<file path="config.mk">
export PLATFORM = ihp-sg13g2
export DESIGN_NAME = mant_div_seq
export DESIGN_NICKNAME = d
export VERILOG_FILES = /design/src/rtl/mant_div_pkg.sv /design/src/rtl/mant_div_step.sv /design/src/rtl/mant_div_seq.sv
export SDC_FILE = /design/constraint.sdc
export NUM_CORES = 1
export LEC_CHECK = 0
export BUFFER_PORTS_ARGS = -buffer_cell sg13g2_buf_2
export CAP_MARGIN = 20
export CELL_PAD_IN_SITES_DETAIL_PLACEMENT = 0
export CELL_PAD_IN_SITES_GLOBAL_PLACEMENT = 2
export CORE_ASPECT_RATIO = 0.7
export CORE_MARGIN = 20
export CORE_UTILIZATION = 38
export CTS_BUF_LIST = sg13g2_buf_8
export CTS_CLUSTER_SIZE = 7
export DETAILED_ROUTE_END_ITERATION = 10
export GPL_TIMING_DRIVEN = 0
export PLACE_DENSITY_LB_ADDON = 0.1
export SYNTH_ARGS = -nofsm -noshare
export SYNTH_HDL_FRONTEND = slang
export SYNTH_SLANG_ARGS = --single-unit
</file>
<file path="constraint.sdc">
create_clock -name clk_i -period 2.4 [get_ports clk_i]
set_input_delay 0.48 -clock clk_i [delete_from_list [all_inputs] [get_ports clk_i]]
set_output_delay 0.48 -clock clk_i [all_outputs]
set_load 0.01 [all_outputs]
</file>
<file path="src/rtl/mant_div_pkg.sv">
`default_nettype none
// +------------------------------------------------------------------+
// | Module      : mant_div_pkg                                       |
// | Description : Shared widths and FSM state type for the           |
// |               sequential significand divider.                    |
// | Revision    : 1.0 - initial release                              |
// +------------------------------------------------------------------+
package mant_div_pkg;

   localparam int WIDTH_OPERATORS = 24;
   localparam int FRAC_BITS       = 3;
   localparam int WIDTH_QUOT      = WIDTH_OPERATORS + FRAC_BITS;
   localparam int CNT_W           = $clog2(WIDTH_QUOT);

   typedef enum logic [1:0] {
      IDLE = 2'd0,
      BUSY = 2'd1,
      DONE = 2'd2
   } state_t;

endpackage : mant_div_pkg
`default_nettype wire

</file>
<file path="src/rtl/mant_div_step.sv">
`default_nettype none
// +------------------------------------------------------------------+
// | Module      : mant_div_step                                      |
// | Description : One combinational restoring-division iteration.    |
// |               Shifts the next dividend bit into the partial      |
// |               remainder and subtracts the divisor if it fits.    |
// | Revision    : 1.0 - initial release                              |
// +------------------------------------------------------------------+
module mant_div_step
   import mant_div_pkg::*;
(
   input  logic [WIDTH_OPERATORS-1:0] r_i,
   input  logic                       d_msb_i,
   input  logic [WIDTH_OPERATORS-1:0] y_i,
   output logic [WIDTH_OPERATORS-1:0] r_next_o,
   output logic                       q_bit_o
);

   // The shifted remainder needs one extra bit; after the conditional
   // subtract the result is always below Y and fits back in 24 bits.
   logic [WIDTH_OPERATORS:0]   w_r_shift;
   logic [WIDTH_OPERATORS-1:0] w_diff;

   // Compare/subtract of the shifted remainder against the divisor.
   always_comb begin
      w_r_shift = {r_i, d_msb_i};
      w_diff    = w_r_shift[WIDTH_OPERATORS-1:0] - y_i;
      q_bit_o   = (w_r_shift >= {1'b0, y_i});
      r_next_o  = q_bit_o ? w_diff : w_r_shift[WIDTH_OPERATORS-1:0];
   end

endmodule : mant_div_step
`default_nettype wire

</file>
<file path="src/rtl/mant_div_seq.sv">
`default_nettype none
// +------------------------------------------------------------------+
// | Module      : mant_div_seq                                       |
// | Description : Sequential unsigned significand divider, one       |
// |               quotient bit per cycle. Produces                   |
// |               floor((X<<3)/Y), the remainder and a sticky bit.   |
// |               Optional MANT_DIV_EARLY_EXIT_EN finishes as soon   |
// |               as the remainder and remaining dividend are zero.  |
// | Revision    : 1.0 - initial release                              |
// +------------------------------------------------------------------+
module mant_div_seq
   import mant_div_pkg::*;
(
   input  logic                       clk_i,
   input  logic                       rst_ni,
   input  logic                       in_valid_i,
   output logic                       in_ready_o,
   input  logic [WIDTH_OPERATORS-1:0] X,
   input  logic [WIDTH_OPERATORS-1:0] Y,
   output logic                       out_valid_o,
   input  logic                       out_ready_i,
   output logic [WIDTH_QUOT-1:0]      quot_o,
   output logic [WIDTH_OPERATORS-1:0] rem_o,
   output logic                       sticky_o,
   output logic                       dz_o
);

   localparam logic [CNT_W-1:0] CNT_LAST = CNT_W'(WIDTH_QUOT - 1);
   localparam logic [CNT_W-1:0] CNT_ONE  = CNT_W'(1);

   state_t                     state_q, state_d;
   logic [WIDTH_QUOT-1:0]      d_q, d_d;
   logic [WIDTH_OPERATORS-1:0] y_q, y_d;
   logic [WIDTH_OPERATORS-1:0] r_q, r_d;
   logic [WIDTH_QUOT-1:0]      quot_q, quot_d;
   logic [CNT_W-1:0]           cnt_q, cnt_d;
   logic                       dz_q, dz_d;

   logic [WIDTH_OPERATORS-1:0] w_r_next;
   logic                       w_q_bit;
   logic                       w_early;

   mant_div_step u_step (
      .r_i      (r_q),
      .d_msb_i  (d_q[WIDTH_QUOT-1]),
      .y_i      (y_q),
      .r_next_o (w_r_next),
      .q_bit_o  (w_q_bit)
   );

`ifdef MANT_DIV_EARLY_EXIT_EN
   // Nothing left to divide: zero remainder and no unconsumed dividend bits.
   assign w_early = (w_r_next == '0) && (d_q[WIDTH_QUOT-2:0] == '0);
`else
   assign w_early = 1'b0;
`endif

   // Next-state and datapath update for the IDLE/BUSY/DONE sequence.
   always_comb begin
      state_d = state_q;
      d_d     = d_q;
      y_d     = y_q;
      r_d     = r_q;
      quot_d  = quot_q;
      cnt_d   = cnt_q;
      dz_d    = dz_q;
      case (state_q)
         IDLE: begin
            if (in_valid_i) begin
               d_d   = {X, {FRAC_BITS{1'b0}}};
               y_d   = Y;
               r_d   = '0;
               cnt_d = CNT_LAST;
               if (Y == '0) begin
                  quot_d  = '1;
                  dz_d    = 1'b1;
                  state_d = DONE;
               end else begin
                  quot_d  = '0;
                  dz_d    = 1'b0;
                  state_d = BUSY;
               end
            end
         end
         BUSY: begin
            r_d    = w_r_next;
            d_d    = {d_q[WIDTH_QUOT-2:0], 1'b0};
            quot_d = {quot_q[WIDTH_QUOT-2:0], w_q_bit};
            if (w_early) begin
               // Remaining quotient bits are all zero; align and finish.
               quot_d  = quot_d << cnt_q;
               state_d = DONE;
            end else if (cnt_q == '0) begin
               state_d = DONE;
            end else begin
               cnt_d = cnt_q - CNT_ONE;
            end
         end
         DONE: begin
            if (out_ready_i) begin
               state_d = IDLE;
            end
         end
         default: begin
            state_d = IDLE;
         end
      endcase
   end

   // State and datapath registers; reset discards any operation in flight.
   always_ff @(posedge clk_i or negedge rst_ni) begin
      if (!rst_ni) begin
         state_q <= IDLE;
         d_q     <= '0;
         y_q     <= '0;
         r_q     <= '0;
         quot_q  <= '0;
         cnt_q   <= '0;
         dz_q    <= 1'b0;
      end else begin
         state_q <= state_d;
         d_q     <= d_d;
         y_q     <= y_d;
         r_q     <= r_d;
         quot_q  <= quot_d;
         cnt_q   <= cnt_d;
         dz_q    <= dz_d;
      end
   end

   assign in_ready_o  = (state_q == IDLE);
   assign out_valid_o = (state_q == DONE);
   assign quot_o      = quot_q;
   assign rem_o       = r_q;
   assign sticky_o    = (r_q != '0);
   assign dz_o        = dz_q;

endmodule : mant_div_seq
`default_nettype wire

</file>
== Word level (Yosys, flattened, before mapping) ==
Index checks and enable logic that the tools add are counted.
Storage, ports and cells
  input bits: 52
  flip-flop bits (word level): 110
Operators by class
  $lt $le $gt $ge: 1
  mux-type cells: 17
  add/sub/neg operators: 2
  eq/ne operators: 6
  reductions and logical operators: 9
Operator list (count)
  27-bit one-hot mux with 2 select lines: 2
  27-bit 2-to-1 mux: 3
  24-bit 2-to-1 mux: 2
  24-bit one-hot mux with 2 select lines: 1
  25-bit by 24-bit greater-or-equal comparator with 1-bit output: 1
  24-bit zero test: 1
  24-bit nonzero test: 1
  24-bit subtractor: 1
  5-bit 2-to-1 mux: 2
  5-bit one-hot mux with 2 select lines: 1
  2-bit 2-to-1 mux: 4
  2-bit != test (second input constant): 3
  2-bit one-hot mux with 3 select lines: 1
  3-bit AND reduction: 2
  5-bit zero test: 1
  5-bit by 1-bit subtractor with 5-bit output (second input constant): 1
  2-bit AND reduction: 2
  2-bit by 1-bit == test with 1-bit output (second input constant): 1
  2-bit == test (second input constant): 1
  2-bit zero test: 1
  2-bit by 1-bit != test with 1-bit output (second input constant): 1
  2-bit nonzero test: 1
  1-bit 2-to-1 mux: 1

== Logic depth before layout (Yosys ltp) ==
Gate-level depths: netlist of the first run.
  depth after elaboration: 4
  gate-level depth with buffers: 15
  gate-level depth less buffers: 12

== By module ==
From an unflattened synthesis of the first run, not the netlist that was laid out.
Second synthesis, totals
  cell total of the unflattened synthesis: 644
  area total of the unflattened synthesis: 11110.2 um^2
Modules (own cells, without submodules)
  mant_div_seq: area an instance 8408.8 um^2, cells each 384, times used 1, sequential area each 5241.8 um^2
  mant_div_step: area an instance 2701.5 um^2, cells each 260, times used 1, sequential area each 0.0 um^2

== Worst setup path after synthesis of the first run ==
Ideal clock, no wire load.
  path kind: flip-flop to flip-flop
  from: register r_q[2], in the netlist rem_o[2]
  to: register r_q[18], in the netlist rem_o[18]
  arrival time: 1.768 ns
  setup slack: 0.514 ns
  data required time: 2.283 ns
  cell stages (with the launch flop): 15
  setup time: 0.117 ns
  clock period less this slack: 1.886 ns
  cell sequence: dfrbpq_1 -> nor2b_2 -> a221oi_1 -> a221oi_1 -> o21ai_1 -> a221oi_1 -> a21oi_2 -> o21ai_1 -> o21ai_1 -> buf_4 -> buf_8 -> a21oi_2 -> xor2_1 -> a22oi_1 -> inv_1
Between the ends
  word-level cells in the longest chain between the ends: 3
RTL lines
  start: declaration: RTL line mant_div_seq.sv:34  | logic [WIDTH_OPERATORS-1:0] r_q, r_d;
  start signal: assignment: RTL line mant_div_seq.sv:124  | r_q <= r_d;
  24-bit subtractor / 25-bit by 24-bit greater-or-equal comparator with 1-bit output (equally long branches): RTL line mant_div_step.sv:27, mant_div_step.sv:28
  24-bit 2-to-1 mux (*): RTL line mant_div_step.sv:29  | r_next_o = q_bit_o ? w_diff : w_r_shift[WIDTH_OPERATORS-1:0];
  24-bit one-hot mux with 2 select lines (*): RTL line mant_div_seq.sv:67  | case (state_q)
Mark *: on every way between the ends. The rest lies on a longest branch, timed or not.
A chain may end at the register's enable or synchronous reset.

== Worst setup path after layout of the first run ==
  from: register r_q[4], in the netlist rem_o[4]
  to: register r_q[1], in the netlist rem_o[1]
Between the ends
  word-level cells in the longest chain between the ends: 3
RTL lines
  25-bit by 24-bit greater-or-equal comparator with 1-bit output: RTL line mant_div_step.sv:28  | q_bit_o = (w_r_shift >= {1'b0, y_i});
  24-bit 2-to-1 mux: RTL line mant_div_step.sv:29
  24-bit one-hot mux with 2 select lines: RTL line mant_div_seq.sv:67
No other way between the ends.

==> impl_metrics.csv, run 1 <==
group,metric,value,unit
outcome,outcome,"finished, violations left",
outcome,violations,"fanout limit",
power,cellLeakagePower,0.9746,uW
floorplan,io_pins,107,
finish,final_core_util,46.39,%
place,io_buffer_count,106,
worst_setup_path,start_kind,"flip-flop",
floorplan,n_tap_cell,0,
yosys,synth_warnings,1,
grt,grt_pass1_wl,40.00,mm
finish,drive_gt1_share,18.02,%
worst_setup_path,crit_slowest_cell,"dfrbpq_1",
routing,finalWirelength,26.21,mm
routing,drt-metal2-wl,13.08,mm
finish,antenna_cells,0,
routing,wl_per_cell,29.88,um
timing,fin_crit_sh,91.88,%
grt,grt-ovfl-total,0,
timing,relSlewSlack,79.85,%
yosys,synth.distinct_cells,32,
cts,h-tree-depth,4,
power,vdd_drop_max,19510,uV
timing,drv_fanout,1,
grt,grt_usage,7.951,%
yosys,ys_seq_area_share,48.43,%
timing,fin_setup_tns,0,ps
place,hpwl,20.71,mm
grt,grt_pass1_vias,5691,
floorplan,start_util,39.55,%
finish,nFillCells,1684,
yosys,yosys.area.top_type,"dfrbpq_1",
worst_setup_path,cp-end-kind,"flip-flop",
job,maxCapViolCount,0,
cts,root_buffer,"buf_8",
timing,finalMaxSlewViolations,0,
place,place_congestion,0.5147,
cts,cts_buffers,17,
timing,hold_viol,0,
cts,worstSkewPairLatency,240,ps
routing,drc,0,
timing,setup_viol,0,
routing,wl_metal3,12.41,mm
timing,finClkSkew,8.129,ps
floorplan,fp.dieW,241.7,um
routing,postRouteAntennaNets,0,
routing,drt_first_pass_iters,4,
yosys,ys.flop_type,"dfrbpq_1",
worst_setup_path,crit_fanout,6,
yosys,postSynthCellCount,687,
yosys,syn_nets,739,
cts,clockBufferDepth,2,
timing,hold_slack,280.6,ps
yosys,synth_top_area_share,48.43,%
yosys,synth.area.top_cells,"dfrbpq_1, nand2_1, o21ai_1",
floorplan,dieArea,0.04380,mm2
worst_setup_path,path_class,"reg2reg",
grt,grt_max_degree,17,
yosys,synth_area,0.01082,mm2
worst_setup_path,cpMostUsedCell,"o21ai_1",
worst_setup_path,max_stage_delay,200,ps
cts,clk_pin_slew,30,ps
min_path,hold_class,"reg2reg",
routing,routed.top_layer,"Metal4",
cts,clock_sinks,107,
timing,fmax,0.4535,GHz
cts,cts_tree,"done",
routing,drtIter0Drc,202,
yosys,ys_ff_latch,107,
floorplan,placementRows,36,
routing,wl_metal4,711,um
routing,viasPerCell,6.082,
finish,nets,926,
floorplan,die_height,181.2,um
yosys,synth.avg_cell_area,15.76,um2
timing,finalCriticalPeriod,2205,ps
grt,antenna_found_initial,0,
worst_setup_path,arrival,2320,ps
worst_setup_path,cp.required,2520,ps
floorplan,core,0.02737,mm2
worst_setup_path,path_cells,"buf_8 > nand2b_2 > nand4_1 > a221oi_1 > o21ai_1 > a221oi_1 > buf_2 > a21oi_2 > o21ai_1 > o21ai_1 > buf_8 > buf_1 > a21oi_1 > xor2_1 > a22oi_1 > inv_1",
power,p_per_area,644.1,mW/mm2
timing,rsz0062_at_grt,"no",
timing,worst_pin_slew,505.2,ps
routing,num_vias,5334,
power,power,8179,uW
finish,area_growth,17.30,%
## cell usage after synthesis, drive strengths merged (4+ instances only)
master	count
nor3	8
nor2b	18
and2	27
dfrbpq	107
inv	62
a221oi	6
o21ai	62
nand2b	25
a21o	9
nand3	5
buf	47
mux2	25
a22oi	51
nand4	4
a21oi	59
nand2	87
xor2	24
xnor2	19
nor2	19
nor4	13
## report_power, final
part | switching, uW | total (uW) | internal [uW]
logic | 1830 | 3250 | 1410
registers | 413 | 3950 | 3530
clock network | 461 | 986 | 524
## repair_timing
| action | in CTS | in global routing |
|---|---|---|
| hold buffers | 0 | 0 |
| setup endpoints to repair | 15 | 16 |
| endpoints found under the hold margin | 0 | 0 |
| pin swaps | 3 | 8 |
| setup buffers | 4 | 6 |
| gates resized for setup | 2 | 7 |
## cell families after synthesis
family / share of synthesized area [%]
flip-flops: 48.43
XOR/XNOR: 5.767
AND/OR/NAND/NOR: 17.23
multiplexers: 4.191
buffers and inverters: 6.706
AO/OA/AOI/OAI: 17.67
## layer usage
layer   global-route usage (%)  up-vias
Metal1                       -     2787
Metal2                   18.27     2453
Metal3                   13.95       94
Metal4                       0        0
Metal5                       0        -
## state kept, by name, indices dropped and copies added (netlist names)
name / count
rem_o: 24
y_q: 24
dz_o: 1
d_q: 24
quot_o: 27
cnt_q: 5
state_q: 2
## layout by cell type (no fill, tap or decap), types with 9 or more instances in the layout
| cell type | count |
|---|---|
| mux2_1 | 25 |
| nand2_1 | 80 |
| nor4_1 | 13 |
| dfrbpq_1 | 105 |
| a22oi_1 | 51 |
| a21oi_2 | 11 |
| nor2b_1 | 17 |
| inv_1 | 67 |
| buf_2 | 113 |
| xnor2_1 | 19 |
| a21o_1 | 9 |
| a21oi_1 | 48 |
| nand2b_1 | 23 |
| o21ai_1 | 62 |
| and2_1 | 27 |
| buf_1 | 97 |
| nor2_1 | 19 |
| buf_8 | 20 |
| xor2_1 | 24 |
## final cells by class
cell class | count | area [um2] | area share [%]
flip-flops and latches | 107 | 5245 | 41.31
plain buffers | 47 | 399.2 | 3.144
clock buffers | 17 | 401.0 | 3.158
clock inverters | 5 | 27.22 | 0.2143
repair buffers | 168 | 1430 | 11.26
inverters | 62 | 337.5 | 2.658
multi-input cells | 471 | 4857 | 38.25
## stage by stage
stage | setup WS [ps] | cells | area [um2]
after floorplan | 514.5 | 687 | 10820
after global placement | -6.985 | 793 | 11790
after detailed placement | -201.3 | 845 | 12160
after CTS | 13.56 | 871 | 12630
after global routing | 11.37 | 877 | 12700
final | 194.9 | 877 | 12700
## worst max-delay path, delay by kind of cell, from the launching register on
kind	cells	cell delay (ps)
XOR/XNOR	1	140
buffers and inverters	5	500
flip-flops	1	200
AO/OA/AOI/OAI	8	1040
AND/OR/NAND/NOR	2	210
## final timing paths
check / start / to / slack (ps) / cells past startpoint
hold / removal: d_q[5]$_DFFE_PN0P_ / d_q[5]$_DFFE_PN0P_ / 280 / 2
hold reg to reg: d_q[5]$_DFFE_PN0P_ / d_q[5]$_DFFE_PN0P_ / 280 / 2
min in group asynchronous: rst_ni / state_q[1]$_DFFE_PN0P_ / 780 / 3
setup reg to reg: rem_o[4]$_DFFE_PN0P_ / rem_o[1]$_DFFE_PN0P_ / 190 / 16
max in group asynchronous: rst_ni / quot_o[13]$_DFFE_PN0P_ / 1080 / 5
setup / recovery: rem_o[4]$_DFFE_PN0P_ / rem_o[1]$_DFFE_PN0P_ / 190 / 16
Note: power is estimated with default switching activity, not from simulation.
==> run 2, diff against run 1 <==
- PLACE_DENSITY: unset -> 0.9
- PLACE_DENSITY_LB_ADDON: 0.1 -> unset
==> run 2 against run 1 <==
The flow still finishes with violations (fanout limit). First-iteration DRC count up 22%. Sequential power about the same. Worst hold slack better by 3.1 ps. Clock power decreased by 0.7%. Register-to-register slack about the same. Clock skew up 3.4 ps. Design area down 0.37%. Via count up 0.58%. Total power fell by 0.11%. Sequential cell count stayed put. Worst setup slack lost 11 ps. Largest power group unchanged.
==> impl_metrics.csv, run 2 (same netlist as run 1, synthesis figures left out) <==
group,metric,value,unit
outcome,outcome,"finished, violations left",
outcome,violations,"fanout limit",
timing,fin_ws,184.0,ps
timing,worst_pin_slew,504.5,ps
floorplan,core,0.02737,mm2
grt,antenna_found_initial,0,
cts,root_buffer,"buf_8",
worst_setup_path,path_cells,"buf_2 > buf_2 > nand2b_1 > nand4_1 > nor4_1 > o21ai_1 > a221oi_1 > buf_2 > a21oi_2 > o21ai_1 > o21ai_1 > buf_4 > nand2_2 > buf_2 > nand2_2 > xor2_1 > o21ai_1",
floorplan,fp.dieW,241.7,um
grt,grt_pass1_wl,39.57,mm
power,vdd_drop_max,13490,uV
routing,wl_metal4,482,um
grt,grt-ovfl-total,0,
worst_setup_path,crit_fanout,8,
routing,drt-metal2-wl,12.91,mm
place,post-place-ws,-167.6,ps
cts,cts_tree,"done",
finish,final_common_cell,"buf_2",
cts,clockBufferDepth,2,
worst_setup_path,crit_slowest_cell,"dfrbpq_1",
cts,cts_hold_buf,0,
floorplan,n_tap_cell,0,
worst_setup_path,rr_worst_depth,17,
routing,wl_metal3,12.40,mm
timing,fmax,0.4513,GHz
timing,finalCriticalPeriod,2216,ps
finish,final_core_util,46.22,%
floorplan,dieArea,0.04380,mm2
cts,worstSkewPairLatency,240,ps
timing,rsz0062_at_grt,"no",
place,io_buffer_count,106,
floorplan,start_util,39.55,%
timing,hold_viol,0,
cts,h-tree-depth,4,
routing,drt_first_pass_iters,4,
worst_setup_path,cp.required,2500,ps
min_path,hold_class,"reg2reg",
power,cellLeakagePower,0.9850,uW
finish,antenna_cells,0,
floorplan,placementRows,36,
routing,drtIter0Drc,246,
worst_setup_path,max_stage_delay,190,ps
min_path,min_delay_path_depth,2,
worst_setup_path,cp-end-kind,"flip-flop",
routing,num_vias,5365,
timing,hold_slack,283.8,ps
cts,clk_pin_slew,40,ps
place,place_congestion,0.5256,
timing,setup_viol,0,
finish,largest_reg_flops,27,
grt,grt_pass1_vias,5679,
routing,postRouteAntennaNets,0,
routing,finalWirelength,25.80,mm
grt,grt_max_degree,17,
finish,drive_gt1_share,17.87,%
cts,cts_buffers,17,
timing,relSlewSlack,79.88,%
power,power,8169,uW
place,placed_cell_area,0.01216,mm2
timing,finClkSkew,11.51,ps
timing,finalMaxSlewViolations,0,
routing,wl_per_cell,29.55,um
power,p_per_area,645.8,mW/mm2
timing,fin_crit_sh,92.33,%
finish,final_cell_area,0.01265,mm2
routing,routed.top_layer,"Metal5",
cts,clock_sinks,107,
worst_setup_path,start_kind,"flip-flop",
place,hpwl,20.52,mm
finish,area_growth,16.86,%
finish,nets,922,
timing,drv_fanout,1,
grt,grt_usage,7.816,%
routing,viasPerCell,6.145,
routing,drc,0,
worst_setup_path,path_class,"reg2reg",
floorplan,die_height,181.2,um
job,maxCapViolCount,0,
worst_setup_path,arrival,2320,ps
finish,layout_common_cells,"buf_2, dfrbpq_1, buf_1",
floorplan,io_pins,107,
-- run 2: cell count changes in the layout (fill, tap and decap cells not counted) --
| cell | previous run | this run |
|---|---|---|
| buf_1 | 97 | 93 |
| dfrbpq_1 | 105 | 107 |
| dfrbpq_2 | 2 | 0 |
| buf_2 | 113 | 114 |
| buf_8 | 20 | 19 |
-- run 2: per-stage QoR --
step / cells / TNS, ps
2_1_floorplan: 687 / 0
3_3_place_gp: 793 / 0
3_5_place_dp: 845 / -2220
4_1_cts: 871 / 0
5_1_grt: 873 / 0
6_report: 873 / 0
-- run 2: cell type report --
class / count / area [um2]
Timing Repair Buffer: 164 / 1397
Inverter: 62 / 337.5
Fill cell: 1656 / 14720
Buffer: 47 / 388.3
Clock inverter: 5 / 27.22
Multi-Input combinational cell: 471 / 4857
Sequential cell: 107 / 5242
Clock buffer: 17 / 401.0
-- run 2: final timing paths --
| check | startpoint | endpoint | slack [ps] |
|---|---|---|---|
| worst min-delay path | d_q[24]$_DFFE_PN0P_ | d_q[24]$_DFFE_PN0P_ | 280 |
| worst max-delay path | rem_o[7]$_DFFE_PN0P_ | rem_o[22]$_DFFE_PN0P_ | 180 |
| worst min register to register | d_q[24]$_DFFE_PN0P_ | d_q[24]$_DFFE_PN0P_ | 280 |
| min in group asynchronous | rst_ni | y_q[22]$_DFFE_PN0P_ | 610 |
| max in group asynchronous | rst_ni | d_q[7]$_DFFE_PN0P_ | 950 |
| worst max register to register | rem_o[7]$_DFFE_PN0P_ | rem_o[22]$_DFFE_PN0P_ | 180 |
-- run 2: worst max-delay path, delay by kind of cell (launching register included) --
family | cells | cell delay (ps)
DFF | 1 | 190
xor gates and xnor gates | 1 | 110
AOI/OAI and AO/OA | 6 | 620
buffers and inverters | 5 | 640
and+or+nand+nor | 5 | 550
-- run 2: metal layers --
metal | GRT usage (%) | vias to the layer above
Metal1 | - | 2778
Metal2 | 17.89 | 2487
Metal3 | 13.76 | 98
Metal4 | 0 | 2
Metal5 | 0 | -
-- run 2: repair_timing --
action,in CTS,in global routing
resized for setup,2,2
pin swaps,2,1
setup endpoints to repair,16,18
setup buffers,4,2
-- run 2: where the power goes --
part,internal (uW),switching [uW],total [uW]
combinational,1400,1830,3230
clock,523,455,979
sequential,3530,424,3960
==> run 3, diff against run 2 <==
- CORE_UTILIZATION: 38 -> 34
- MAX_ROUTING_LAYER: unset -> Metal4
- PLACE_DENSITY: 0.9 -> 0.86
- TNS_END_PERCENT: unset -> 100
- clock period: 2.4 -> 1.9 ns (I/O delays scaled with it)
==> run 3 against run 2 <==
The flow finishes with violations (fanout limit, setup timing). Sequential power increased by 27%. Non-clock buffer count rose by 34. Total power is 29% higher. Fmax is 6.4% higher. Clock skew decreased by 2.6 ps. Worst hold slack got worse by 2.5 ps. Design area grew 3.2%. Routed wire length up 3.4%. Cell count is 3.9% higher. Combinational power grew 32%. Clock power up 28%.
==> impl_metrics.csv, run 3 (same netlist as run 1, synthesis figures left out) <==
group,metric,value,unit
outcome,outcome,"finished, violations left",
outcome,violations,"fanout limit, setup timing",
finish,largest_reg_flops,27,
floorplan,fp.dieW,253.3,um
finish,antenna_cells,0,
cts,clockBufferDepth,2,
min_path,hold_class,"reg2reg",
worst_setup_path,path_buf_inv,10,
job,maxCapViolCount,0,
worst_setup_path,crit_slowest_cell,"dfrbpq_2",
floorplan,core,0.03054,mm2
routing,routed.top_layer,"Metal4",
grt,grt_max_degree,17,
place,place_congestion,0.6511,
cts,clk_pin_slew,40,ps
timing,drv_fanout,1,
timing,setup_viol,24,
finish,nets,956,
worst_setup_path,max_stage_delay,190,ps
finish,final_core_util,42.75,%
worst_setup_path,crit_start,"d_q[26]$_DFFE_PN0P_",
timing,rsz0062_at_grt,"yes",
floorplan,io_pins,107,
grt,grt_usage,10.22,%
place,hpwl,20.77,mm
finish,final_common_cell,"buf_1",
place,dpl.cell_count,846,
timing,fmax,0.4803,GHz
timing,hold_slack,281.3,ps
routing,wl_metal3,13.32,mm
timing,fin_crit_sh,109.6,%
floorplan,n_tap_cell,0,
worst_setup_path,cp-end-kind,"flip-flop",
timing,relSlewSlack,76.95,%
routing,num_vias,5406,
routing,wl_per_cell,29.41,um
timing,worst_pin_slew,578.0,ps
min_path,holdCritStartpoint,"d_q[17]$_DFFE_PN0P_",
floorplan,die_height,189.3,um
routing,viasPerCell,5.960,
worst_setup_path,arrival,2200,ps
finish,layout_common_cells,"buf_1, buf_2, dfrbpq_1",
worst_setup_path,cpMostUsedCell,"buf_1",
timing,fin_ws,-182.1,ps
routing,drt_first_pass_iters,4,
timing,finalCriticalPeriod,2082,ps
place,io_buffer_count,106,
floorplan,placementRows,38,
routing,drtIter0Drc,219,
worst_setup_path,path_cells,"nand2b_2 > o21ai_1 > buf_1 > buf_1 > buf_1 > buf_1 > buf_1 > buf_1 > buf_1 > buf_1 > buf_1 > and2_1 > a21oi_2 > a21o_1 > a21oi_1 > xnor2_1 > a21oi_1 > xor2_1 > a22oi_1 > inv_1",
cts,cts_hold_buf,0,
finish,stdcell_count,907,
timing,finalMaxSlewViolations,0,
grt,grt-ovfl-total,0,
routing,finalWirelength,26.68,mm
grt,grt_pass1_wl,40.46,mm
cts,cts_buffers,17,
routing,drt-metal2-wl,12.91,mm
worst_setup_path,path_class,"reg2reg",
worst_setup_path,crit_fanout,3,
grt,antenna_found_initial,0,
cts,h-tree-depth,4,
floorplan,dieArea,0.04794,mm2
cts,worstSkewPairLatency,230,ps
finish,area_growth,20.62,%
cts,clock_sinks,107,
worst_setup_path,cp_top_family,"buffers and inverters",
cts,root_buffer,"buf_8",
power,p_per_area,807.1,mW/mm2
floorplan,start_util,35.44,%
routing,drc,0,
power,vdd_drop_max,7074,uV
grt,grt_pass1_vias,5788,
worst_setup_path,r2r_start,"d_q[26]$_DFFE_PN0P_",
worst_setup_path,start_kind,"flip-flop",
routing,postRouteAntennaNets,0,
finish,drive_gt1_share,19.96,%
routing,wl_metal4,448,um
timing,finClkSkew,8.869,ps
cts,cts_tree,"done",
worst_setup_path,cp.required,2020,ps
timing,fin_setup_tns,-1989,ps
timing,hold_viol,0,
power,cellLeakagePower,1.159,uW
==> run 3: cell count changes in the layout (fill, tap and decap cells not counted), moves of 2 or more <==
cell | previous run | this run
nand2_1 | 80 | 78
dfrbpq_2 | 0 | 12
nor3_2 | 0 | 2
buf_2 | 114 | 111
a21oi_2 | 11 | 17
nand2_2 | 7 | 9
buf_1 | 93 | 127
a21oi_1 | 48 | 42
dfrbpq_1 | 107 | 95
buf_8 | 19 | 22
nor3_1 | 8 | 6
==> run 3: layout make-up <==
cell class / count / area, um2
buffer: 42 / 362.9
clock buffer: 17 / 401.0
clock inverter: 5 / 27.22
fill: 1920 / 17490
inverter: 62 / 339.3
multi-input combinational: 471 / 4919
sequential: 107 / 5264
timing repair buffer: 203 / 1744
==> run 3: power by group <==
part / internal [uW] / switching, uW
Combinational: 1900 / 2350
Clock: 662 / 590
Sequential: 4480 / 549
==> run 3: what timing repair did <==
action,in CTS,in global routing
setup endpoints to repair,25,27
resized for setup,30,11
setup buffers,37,9
pin swaps,26,19
==> run 3: path summary, 6_finish.rpt <==
check,end,slack [ps],depth (start not counted)
worst max-delay path,rem_o[5]$_DFFE_PN0P_,-180,20
worst min-delay path,d_q[17]$_DFFE_PN0P_,280,2
worst max register to register,rem_o[5]$_DFFE_PN0P_,-180,20
worst min register to register,d_q[17]$_DFFE_PN0P_,280,2
max in group asynchronous,rem_o[0]$_DFFE_PN0P_,540,6
min in group asynchronous,y_q[8]$_DFFE_PN0P_,550,2
==> run 3: metrics by stage <==
step                      area [um2]  worst slack, ps  total power (uW)
after floorplan                10820            14.48              7582
after global placement         11790           -487.6              8860
after detailed placement       12170           -723.3              9073
after CTS                      12950           -99.42             10540
after global routing           13060           -297.8             11230
final                          13060           -182.1             10540
==> run 3: per-layer routing <==
metal   global-route usage (%)  vias to the layer above
Metal5                       -                        -
Metal4                 0.03645                        0
Metal3                   13.45                       77
Metal2                   16.23                     2484
Metal1                       -                     2845
==> run 3: worst reg2reg max path: stages, from the launching register on <==
cell	delay, ps
dfrbpq_2	190
nand2b_2	120
o21ai_1	130
buf_1	100
buf_1	60
buf_1	60
buf_1	70
buf_1	70
buf_1	70
buf_1	70
buf_1	60
buf_1	60
and2_1	110
a21oi_2	90
a21o_1	140
a21oi_1	110
xnor2_1	120
a21oi_1	60
xor2_1	130
a22oi_1	90
inv_1	40
